This design was run with a modified .lib file in place of the original IHP SG13G2 PDK's. Gate delays, capacitances and power were changed (see the excerpt below), so these are not the results of the original IHP SG13G2. The PDK's .lef, .gds and wire RC files are unchanged.

### src/rtl/arb_pkg.sv
// arb_pkg: shared helpers for the round-robin arbitrating mux.
package arb_pkg;
   function automatic int idx_w(input int n);
      return (n > 1) ? $clog2(n) : 1;
   endfunction
endpackage

### src/rtl/arb_mux_rr_pick.sv
// rr_pick: combinational round-robin picker, first requester at or after ptr wins.
module rr_pick import arb_pkg::*; #(
   parameter int N = 2,
   localparam int IDXW = idx_w(N)
) (
   input  logic [N-1:0]    req,
   input  logic [IDXW-1:0] ptr,
   output logic [N-1:0]    grant,
   output logic [IDXW-1:0] grant_idx,
   output logic            any
);
   logic [IDXW-1:0] j;
   always_comb begin
      grant = '0;
      grant_idx = '0;
      any = 1'b0;
      j = '0;
      // Walk from the farthest slot back to ptr so the nearest requester lands last.
      for (int k = N - 1; k >= 0; k--) begin
         j = IDXW'((int'(ptr) + k) % N);
         if (req[j]) begin
            grant = '0;
            grant[j] = 1'b1;
            grant_idx = j;
            any = 1'b1;
         end
      end
   end
endmodule

### src/rtl/arb_mux_rr.sv
// arb_mux_rr: N-channel round-robin arbitrating mux with a registered valid/ready output.
module arb_mux_rr import arb_pkg::*; #(
   parameter int WIDTH = 32,
   parameter int N = 2,
   localparam int IDXW = idx_w(N)
) (
   input  logic                 clk,
   input  logic                 rst,
   input  logic [N-1:0]         in_valid,
   input  logic [N*WIDTH-1:0]   in_data,
   output logic [N-1:0]         in_ready,
   output logic                 out_valid,
   output logic [WIDTH-1:0]     out_data,
   output logic [IDXW-1:0]      out_idx,
   input  logic                 out_ready
);
   logic [IDXW-1:0]  ptr_q, ptr_d, idx_q, idx_d, grant_idx;
   logic [WIDTH-1:0] data_q, data_d;
   logic [N-1:0]     grant;
   logic             valid_q, valid_d, any, can_load, xfer;
   rr_pick #(.N(N)) u_pick (
      .req       (in_valid),
      .ptr       (ptr_q),
      .grant     (grant),
      .grant_idx (grant_idx),
      .any       (any)
   );
   always_comb begin
      can_load = !valid_q || out_ready;
      xfer = can_load && any;
      in_ready = can_load ? grant : '0;
      valid_d = xfer || (valid_q && !out_ready);
      data_d = xfer ? in_data[int'(grant_idx)*WIDTH +: WIDTH] : data_q;
      idx_d = xfer ? grant_idx : idx_q;
      ptr_d = !xfer ? ptr_q : (grant_idx == IDXW'(N - 1)) ? '0 : grant_idx + IDXW'(1);
   end
   always_ff @(posedge clk) begin
      if (rst) begin
         valid_q <= 1'b0;
         data_q <= '0;
         idx_q <= '0;
         ptr_q <= '0;
      end else begin
         valid_q <= valid_d;
         data_q <= data_d;
         idx_q <= idx_d;
         ptr_q <= ptr_d;
      end
   end
   assign out_valid = valid_q;
   assign out_data = data_q;
   assign out_idx = idx_q;
endmodule

### config.mk
export PLATFORM = ihp-sg13g2
export DESIGN_NAME = arb_mux_rr
export DESIGN_NICKNAME = d
export VERILOG_FILES = /design/src/rtl/arb_pkg.sv /design/src/rtl/arb_mux_rr_pick.sv /design/src/rtl/arb_mux_rr.sv
export SDC_FILE = /design/constraint.sdc
export NUM_CORES = 1
export LEC_CHECK = 0
export BUFFER_PORTS_ARGS = -buffer_cell sg13g2_buf_2
export CAP_MARGIN = 0
export CORE_MARGIN = 20
export CORE_UTILIZATION = 44
export CTS_CLUSTER_DIAMETER = 150
export DETAILED_ROUTE_END_ITERATION = 8
export LIB_FILES = /design/modified/sg13g2_stdcell_typ_1p20V_25C.lib
export PLACE_DENSITY = 0.81
export SLEW_MARGIN = 20
export SYNTH_ARGS = -nofsm -noshare
export SYNTH_HDL_FRONTEND = slang
export SYNTH_SLANG_ARGS = --single-unit
export TNS_END_PERCENT = 30
### constraint.sdc
create_clock -name clk -period 1.6 [get_ports clk]
set_input_delay 0.08 -clock clk [delete_from_list [all_inputs] [get_ports clk]]
set_output_delay 0.08 -clock clk [all_outputs]
set_load 0.02 [all_outputs]
### ihp-sg13g2_excerpts/config.mk
# Some lines of ihp-sg13g2/config.mk
# A value set with ?= is a default, which the design's own settings replace.
export DONT_USE_CELLS += \
sg13g2_lgcp_1 \
sg13g2_sighold \
sg13g2_slgcp_1 \
sg13g2_dfrbp_2
export CORE_MARGIN ?= 17.5
export PLACE_DENSITY ?= 0.65
export MIN_ROUTING_LAYER    ?= Metal2
export MAX_ROUTING_LAYER    ?= Metal5
### ihp-sg13g2_excerpts/tech.lef
# Some lines of ihp-sg13g2/lef/sg13g2_tech.lef
LAYER Metal1
  TYPE ROUTING ;
  DIRECTION HORIZONTAL ;
  PITCH 0.42 ;
  WIDTH 0.16 ;
END Metal1
LAYER Metal2
  TYPE ROUTING ;
  DIRECTION VERTICAL ;
  PITCH 0.48 ;
  WIDTH 0.20 ;
END Metal2
LAYER Metal3
  TYPE ROUTING ;
  DIRECTION HORIZONTAL ;
  PITCH 0.42 ;
  WIDTH 0.20 ;
END Metal3
LAYER Metal4
  TYPE ROUTING ;
  DIRECTION VERTICAL ;
  PITCH 0.48 ;
  WIDTH 0.20 ;
END Metal4
LAYER Metal5
  TYPE ROUTING ;
  DIRECTION HORIZONTAL ;
  PITCH 0.42 ;
  WIDTH 0.20 ;
END Metal5
# Some lines of ihp-sg13g2/lef/sg13g2_stdcell.lef
SITE CoreSite
  CLASS CORE ;
  SIZE 0.48 BY 3.78 ;
END CoreSite
### ihp-sg13g2_excerpts/setRC.tcl
# Some lines of ihp-sg13g2/setRC.tcl
# Resistance in kohm and capacitance in pF, per um of wire. Final timing uses extracted values instead.
set_layer_rc -layer Metal2 -resistance 2.53519E-03 -capacitance 1.69121E-04
set_layer_rc -layer Metal3 -resistance 1.54329E-03 -capacitance 1.82832E-04
set_layer_rc -layer Metal4 -resistance 6.31424E-04 -capacitance 1.66454E-04
set_layer_rc -layer Metal5 -resistance 6.84051E-04 -capacitance 8.57431E-05
set_wire_rc -signal -resistance 2.07259E-03 -capacitance 1.73072E-04
set_wire_rc -clock -resistance 2.48603E-03 -capacitance 1.44812E-04
### ihp-sg13g2_excerpts/modified/cells.lib
/* Modified .lib (not the original IHP SG13G2 values) */
/* Excerpt of the modified library that the flow read. It holds, for a selection of cell families,
   the type with the most total area after synthesis. Some cells of the worst setup path after
   layout are included. Delay tables are given for some arcs of that path, cut to the rows and
   columns near its slews and loads. Where several tables fit an arc's edges, the slowest sets its
   delay; tables that set no delay on this path are left out. The other tables are samples, cut to
   their first index points. Everything else is left out. */
/* /design/modified/sg13g2_stdcell_typ_1p20V_25C.lib (modified) */
library (sg13g2_stdcell_typ_1p20V_25C) {
  delay_model : table_lookup;
  capacitive_load_unit (1,pf);
  leakage_power_unit : "1pW";
  time_unit : "1ns";
  voltage_unit : "1V";
  nom_voltage : 1.2;
  power_lut_template (POWER_7x7ds1) {
    variable_1 : input_transition_time;
    variable_2 : total_output_net_capacitance;
  }
  lu_table_template (TIMING_DELAY_7x7ds1) {
    variable_1 : input_net_transition;
    variable_2 : total_output_net_capacitance;
  }
  power_lut_template (passive_POWER_7x1ds1) {
    variable_1 : input_transition_time;
  }
  cell (sg13g2_a21oi_2) {
    area : 14.5152;
    pin (Y) {
      direction : "output";
      function : "!((A1*A2)+B1)";
      timing () {
        related_pin : "A2";
        timing_sense : negative_unate;
        timing_type : combinational;
        cell_rise (TIMING_DELAY_7x7ds1) {
          index_1 ("0.0186, 0.0966, 0.174");
          index_2 ("0.001, 0.0468");
          values ( \
            "0.0764931, 0.278585", \
            "0.117823, 0.328284", \
            "0.141803, 0.370036" \
          );
        }
      }
    }
    pin (A1) {
      direction : "input";
      capacitance : 0.00587117;
    }
    pin (A2) {
      direction : "input";
      capacitance : 0.00614108;
    }
    pin (B1) {
      direction : "input";
      capacitance : 0.00569651;
    }
  }
  cell (sg13g2_a22oi_1) {
    area : 10.8486;
    cell_leakage_power : 126.367;
    pin (Y) {
      direction : "output";
      function : "!((A1*A2)+(B1*B2))";
      internal_power () {
        related_pin : "B2";
        rise_power (POWER_7x7ds1) {
          index_1 ("0.0186, 0.0966");
          index_2 ("0.001, 0.0234, 0.039");
          values ( \
            "0.00261978, 0.00286716, 0.00285522", \
            "0.00235169, 0.00263824, 0.00269941" \
          );
        }
      }
    }
    pin (A1) {
      direction : "input";
      capacitance : 0.00313465;
    }
    pin (A2) {
      direction : "input";
      capacitance : 0.00312665;
    }
    pin (B1) {
      direction : "input";
      capacitance : 0.00306825;
    }
    pin (B2) {
      direction : "input";
      capacitance : 0.00304554;
    }
  }
  cell (sg13g2_and3_1) {
    area : 12.7008;
    cell_leakage_power : 102.663;
    pin (X) {
      direction : "output";
      function : "(A*B*C)";
      timing () {
        related_pin : "A";
        timing_sense : positive_unate;
        timing_type : combinational;
        cell_rise (TIMING_DELAY_7x7ds1) {
          index_1 ("0.0186, 0.0966");
          index_2 ("0.001, 0.0234, 0.039");
          values ( \
            "0.115073, 0.21185, 0.268123", \
            "0.155776, 0.253207, 0.309848" \
          );
        }
      }
    }
    pin (A) {
      direction : "input";
      capacitance : 0.00289072;
    }
    pin (B) {
      direction : "input";
      capacitance : 0.00286643;
    }
    pin (C) {
      direction : "input";
      capacitance : 0.00287563;
    }
  }
  cell (sg13g2_buf_2) {
    area : 9.072;
    cell_leakage_power : 99.8498;
    pin (X) {
      direction : "output";
      function : "A";
      timing () {
        related_pin : "A";
        timing_sense : positive_unate;
        timing_type : combinational;
        cell_rise (TIMING_DELAY_7x7ds1) {
          index_1 ("0.174, 0.3294, 0.6408, 1.263");
          index_2 ("0.001, 0.0468");
          values ( \
            "0.187195, 0.302782", \
            "0.242939, 0.36525", \
            "0.31949, 0.457521", \
            "0.423083, 0.585855" \
          );
        }
      }
    }
    pin (A) {
      direction : "input";
      capacitance : 0.0031693;
    }
  }
  cell (sg13g2_dfrbpq_1) {
    area : 48.9888;
    cell_leakage_power : 479.885;
    pin (Q) {
      direction : "output";
      function : "IQ";
      timing () {
        related_pin : "CLK";
        timing_sense : non_unate;
        timing_type : rising_edge;
        cell_rise (TIMING_DELAY_7x7ds1) {
          index_1 ("0.0186, 0.0966");
          index_2 ("0.001, 0.0234");
          values ( \
            "0.17038, 0.241496", \
            "0.211332, 0.283075" \
          );
        }
      }
    }
    pin (CLK) {
      direction : "input";
      capacitance : 0.00415452;
      internal_power () {
        rise_power (passive_POWER_7x1ds1) {
          index_1 ("0.0186, 0.0966, 0.174");
          values ( \
            "0.00839557, 0.00810198, 0.00812204" \
          );
        }
      }
    }
    pin (D) {
      direction : "input";
      capacitance : 0.00212943;
    }
    pin (RESET_B) {
      direction : "input";
      capacitance : 0.00762999;
    }
    ff (IQ,IQN) {
      clear : "RESET_B'";
      clocked_on : "CLK";
      next_state : "D";
    }
  }
  cell (sg13g2_nand2_1) {
    area : 7.2576;
    cell_leakage_power : 44.6851;
    pin (Y) {
      direction : "output";
      function : "!(A*B)";
      internal_power () {
        related_pin : "B";
        rise_power (POWER_7x7ds1) {
          index_1 ("0.0186, 0.0966, 0.174");
          index_2 ("0.001, 0.0234");
          values ( \
            "0.00141943, 0.00152679", \
            "0.00130842, 0.00142773", \
            "0.00139308, 0.00138286" \
          );
        }
      }
    }
    pin (A) {
      direction : "input";
      capacitance : 0.00291479;
    }
    pin (B) {
      direction : "input";
      capacitance : 0.0030079;
    }
  }
  cell (sg13g2_nand2b_1) {
    area : 9.072;
    pin (Y) {
      direction : "output";
      function : "!(!A_N*B)";
      timing () {
        related_pin : "B";
        timing_sense : negative_unate;
        timing_type : combinational;
        cell_fall (TIMING_DELAY_7x7ds1) {
          index_1 ("0.0186, 0.0966");
          index_2 ("0.001, 0.0234");
          values ( \
            "0.0522405, 0.182858", \
            "0.0844134, 0.231793" \
          );
        }
      }
    }
    pin (A_N) {
      direction : "input";
      capacitance : 0.0022646;
    }
    pin (B) {
      direction : "input";
      capacitance : 0.00305562;
    }
  }
  cell (sg13g2_nor2_1) {
    area : 7.2576;
    cell_leakage_power : 52.2418;
    pin (Y) {
      direction : "output";
      function : "!(A+B)";
      timing () {
        related_pin : "A";
        timing_sense : negative_unate;
        timing_type : combinational;
        cell_rise (TIMING_DELAY_7x7ds1) {
          index_1 ("0.0186, 0.0966, 0.174");
          index_2 ("0.001, 0.0234");
          values ( \
            "0.0453037, 0.18675", \
            "0.0708594, 0.220363", \
            "0.0847454, 0.249692" \
          );
        }
      }
    }
    pin (A) {
      direction : "input";
      capacitance : 0.00416573;
    }
    pin (B) {
      direction : "input";
      capacitance : 0.00399911;
    }
  }
  cell (sg13g2_o21ai_1) {
    area : 9.072;
    cell_leakage_power : 67.1192;
    pin (Y) {
      direction : "output";
      function : "!((A1+A2)*B1)";
      timing () {
        related_pin : "B1";
        timing_sense : negative_unate;
        timing_type : combinational;
        when : "(!A1 * A2)";
        cell_rise (TIMING_DELAY_7x7ds1) {
          index_1 ("0.0966, 0.174, 0.3294");
          index_2 ("0.0234, 0.039");
          values ( \
            "0.212049, 0.288981", \
            "0.264168, 0.347401", \
            "0.347869, 0.449182" \
          );
        }
      }
    }
    pin (A1) {
      direction : "input";
      capacitance : 0.00374242;
    }
    pin (A2) {
      direction : "input";
      capacitance : 0.00370807;
    }
    pin (B1) {
      direction : "input";
      capacitance : 0.00356269;
    }
  }
  cell (sg13g2_tiehi) {
    area : 7.2576;
    cell_leakage_power : 29.033;
    pin (L_HI) {
      direction : "output";
      function : "1";
    }
  }
}
(results with the modified .lib)
# The excerpt's cells in the synthesized netlist
[synth_cell_usage]
columns = ["lib_cell", "n", "total_area_um2"]
rows = [
  ["dfrbpq_1", 35, 1714.6],
  ["a22oi_1", 32, 347.2],
  ["nand2_1", 33, 239.5],
  ["buf_2", 8, 72.6],
  ["and3_1", 2, 25.4],
  ["nor2_1", 3, 21.8],
  ["nand2b_1", 2, 18.1],
  ["o21ai_1", 1, 9.1],
  ["tiehi", 1, 7.3],
  ["other types (2)", 42, 368.3],
  ["all cells", 159, 2823.8],
]

# Worst setup path after layout, arc by arc
# Loads are pin plus wire capacitance. Wire resistance can move a delay away from a plain table lookup.
[layout_path_start]
path_type = "flip-flop to flip-flop"
launch_clk_at_ns = 0.4066
[layout_arcs]
columns = ["lib_cell", "pins", "edge_in_out", "wire_delay_in_ns", "input_transition_ns", "load_cap_pF", "cell_delay_ns", "out_arrival_ns"]
rows = [
  ["dfrbpq_1", "CLK -> Q", "rise -> rise", 0.0000, 0.0791, 0.0110, 0.2341, 0.6407],
  ["nand2b_1", "B -> Y", "rise -> fall", 0.0002, 0.0588, 0.0160, 0.1617, 0.8025],
  ["o21ai_1", "B1 -> Y", "fall -> rise", 0.0002, 0.1447, 0.0263, 0.2595, 1.0622],
  ["buf_2", "A -> X", "rise -> rise", 0.0002, 0.4175, 0.0387, 0.3679, 1.4303],
  ["a22oi_1", "B1 -> Y", "rise -> fall", 0.0016, 0.1530, 0.0123, 0.2026, 1.6345],
  ["a21oi_2", "A2 -> Y", "fall -> rise", 0.0002, 0.1569, 0.0092, 0.1766, 1.8113],
]
[layout_path_end]
arrival_time_ns = 1.8114
required_ns = 1.8617
setup_slack_ns = 0.0503

(results with the modified .lib)
==> impl_metrics.ini <==
[timing]
drv_fanout = 0
fin_tns_setup_ns = 0
setup_viol = 0
worst_pin_slew_ns = 0.418
setup_ws_ns = 0.0503
timing.final.max_slew_violations = 0
rsz0062_at_grt = yes
period_needed_ns = 1.55
slew_headroom_pct = 83.3
skew_ns = 0.00520
fmax_ghz = 0.645
hold_viol = 0
fin_crit_sh_pct = 96.9

[floorplan]
initial_core_util_pct = 46.9
core_sq_um = 6020
tap_cells = 0
rows = 20
die_w_microns = 120
dieArea_sq_um = 14400
die_h_microns = 120
ioPinCount = 105

[routing]
avgViaCountPerCell = 5.21
metal4_length_microns = 380
antenna_left = 0
drt-metal2-wl_microns = 5130
wl_metal3_microns = 3700
wl_per_cell_microns = 26.2
drt-initial-drc-count = 97
vias = 1829
drc = 0
firstDrtPassIters = 4
drt-total-wl_microns = 9210

[logic_synthesis]
synth.top_cell.area_share_pct = 60.7
syn_area_sq_um = 2830
netlist_instances = 159
syn-mean-instance-area_sq_um = 17.8
ys_seq_area_share_pct = 60.7
yosys.cell_types.count = 11
ys_ff_latch = 35
yosysTopAreaCell = dfrbpq_1
netlist_top_cells_area = dfrbpq_1, a22oi_1, a21oi_1
ys_warn_count = 1

[setup_path]
cp_top_family = compound AO/OA/AOI/OAI gates
cp-start-kind = flip-flop
reg2reg_slack_ns = 0.05
cp.buffers_inverters = 1
cp.arrival_ns = 1.81
reg2reg_from = out_valid
r2r_cells = 5
path_class = reg2reg
cpPeakStageDelay_ns = 0.37
required_ns = 1.86
crit_fanout = 7
path_cells = nand2b_1, o21ai_1, buf_2, a22oi_1, a21oi_2
worst_path_max_delay_cell = buf_2
worst_setup_path_end_kind = flip-flop
rr_endpoint = out_data[7]

[clock_network]
cts_tree = built
clock_latency_ns = 0.41
cts_sinks = 35
cts_setup_buffers = 0
cts_max_level = 3
cts_buffer_depth = 2
cts_made_buffers = 9
clkSlewWorstSetupHoldPaths_ns = 0.08
root_buffer = buf_4

[placement]
hpwl_microns = 6580
io_buffer_count = 104
dp_cells = 304
dp_slack_ns = 0.0611
routabilityCongestion = 0.560

[outcome]
status = completed

[cells_and_area]
insertedDiodeCount = 0
final_common_cell = buf_2
multi_input_area_sq_um = 991
area_growth_pct = 70.4
stdcell_count = 351
fillers = 255
layout.area.seq_sq_um = 1710
final_cell_mix = buf_2, dfrbpq_1, tiehi
layout-drive-gt1-share_pct = 35.0
final_nets = 417

[hold_path]
hold_class = in2reg
worst_hold_path.num_cells = 3
min_to = out_valid
hold_start = in_valid[0]

[global_route]
grt_max_degree = 9
overflow = 0
track_usage_pct = 8.76
grt_pass1_wl_microns = 13200
antenna_found_initial = 0
grt_pass1_vias = 1827

[power]
vdd_ir_drop_max_uv = 3100
cellPowerDensity_nw_per_um2 = 346
power_mw = 1.66
leakage_nw = 70.0

[run]
drv_cap = 0
==> worst register-to-register path, delay by kind of cell (launching register included) <==
kind,cells,stage delay [ns]
and+or+nand+nor,1,0.16
buffers and inverters,1,0.37
AOI/OAI and AO/OA,3,0.64
DFF,1,0.23
==> layout make-up <==
type	instances	share of cell area, %
flip-flops and latches	35	35.6
repair buffers	159	35.2
clock inverters	5	0.565
clock buffers	9	2.71
tie cells	35	5.28
multi-input cells	108	20.6
==> where the power goes <==
part | total, mW | switching (mW) | internal (mW)
clock network | 0.404 | 0.274 | 0.129
logic | 0.290 | 0.178 | 0.112
registers | 0.970 | 0.0228 | 0.947
==> cells in the mapped netlist <==
cell / n
a22oi_1: 32
nand2b_1: 2
nand2_1: 33
a21oi_1: 35
dfrbpq_1: 35
nor2_1: 3
and3_1: 2
o21ai_1: 1
buf_1: 7
buf_2: 8
tiehi: 1
==> kinds of logic (layout without fill, tap and decap cells) <==
group	Yosys count	after routing	share of synthesized area (%)
compound gates	68	68	23.9
buf+inv	15	173	4.37
flops	35	35	60.7
other cells	1	35	0.257
simple gates	40	40	10.8
==> routing by layer <==
layer | vias up | track usage [%] | part of all wire (%)
Metal5 | - | 0 | 0
Metal4 | 0 | 0 | 4.1
Metal3 | 64 | 11.6 | 40
Metal2 | 817 | 25.2 | 56
Metal1 | 948 | - | -
==> stage by stage <==
stage / util [%] / hold slack, ns / cell area (sq um)
3_5_place_dp: 67.3 / 0.351 / 4050
3_3_place_gp: 67.3 / 0.344 / 4050
4_1_cts: 79.4 / 0.00957 / 4780
2_1_floorplan: - / 0.235 / 3070
5_1_grt: 79.9 / 0.00510 / 4810
6_report: 79.9 / 0.0193 / 4810
==> timing repair <==
action / CTS / global route
resized for setup: 5 / 9
hold endpoints to repair: 32 / 0
setup endpoints to repair: 2 / 20
hold buffers: 33 / 0
==> state kept, by name, summed over array words and instances, names as in the netlist <==
name,count
ptr_q,1
out_valid,1
out_data,32
out_idx,1
==> how the worst max path moves through the flow <==
stage               startpoint            to  slack (ns)  cells past startpoint
detailed placement   out_valid  out_data[23]        0.06                      5
CTS                  out_valid   in_ready[1]        0.03                      4
global route         out_valid  out_data[26]       -0.02                      5
floorplan            out_valid  out_data[15]        0.16                      6
global placement     out_ready  out_data[28]        0.16                      6
finish               out_valid   out_data[7]        0.05                      5
No activity file was read; power rests on OpenSTA's default activity.
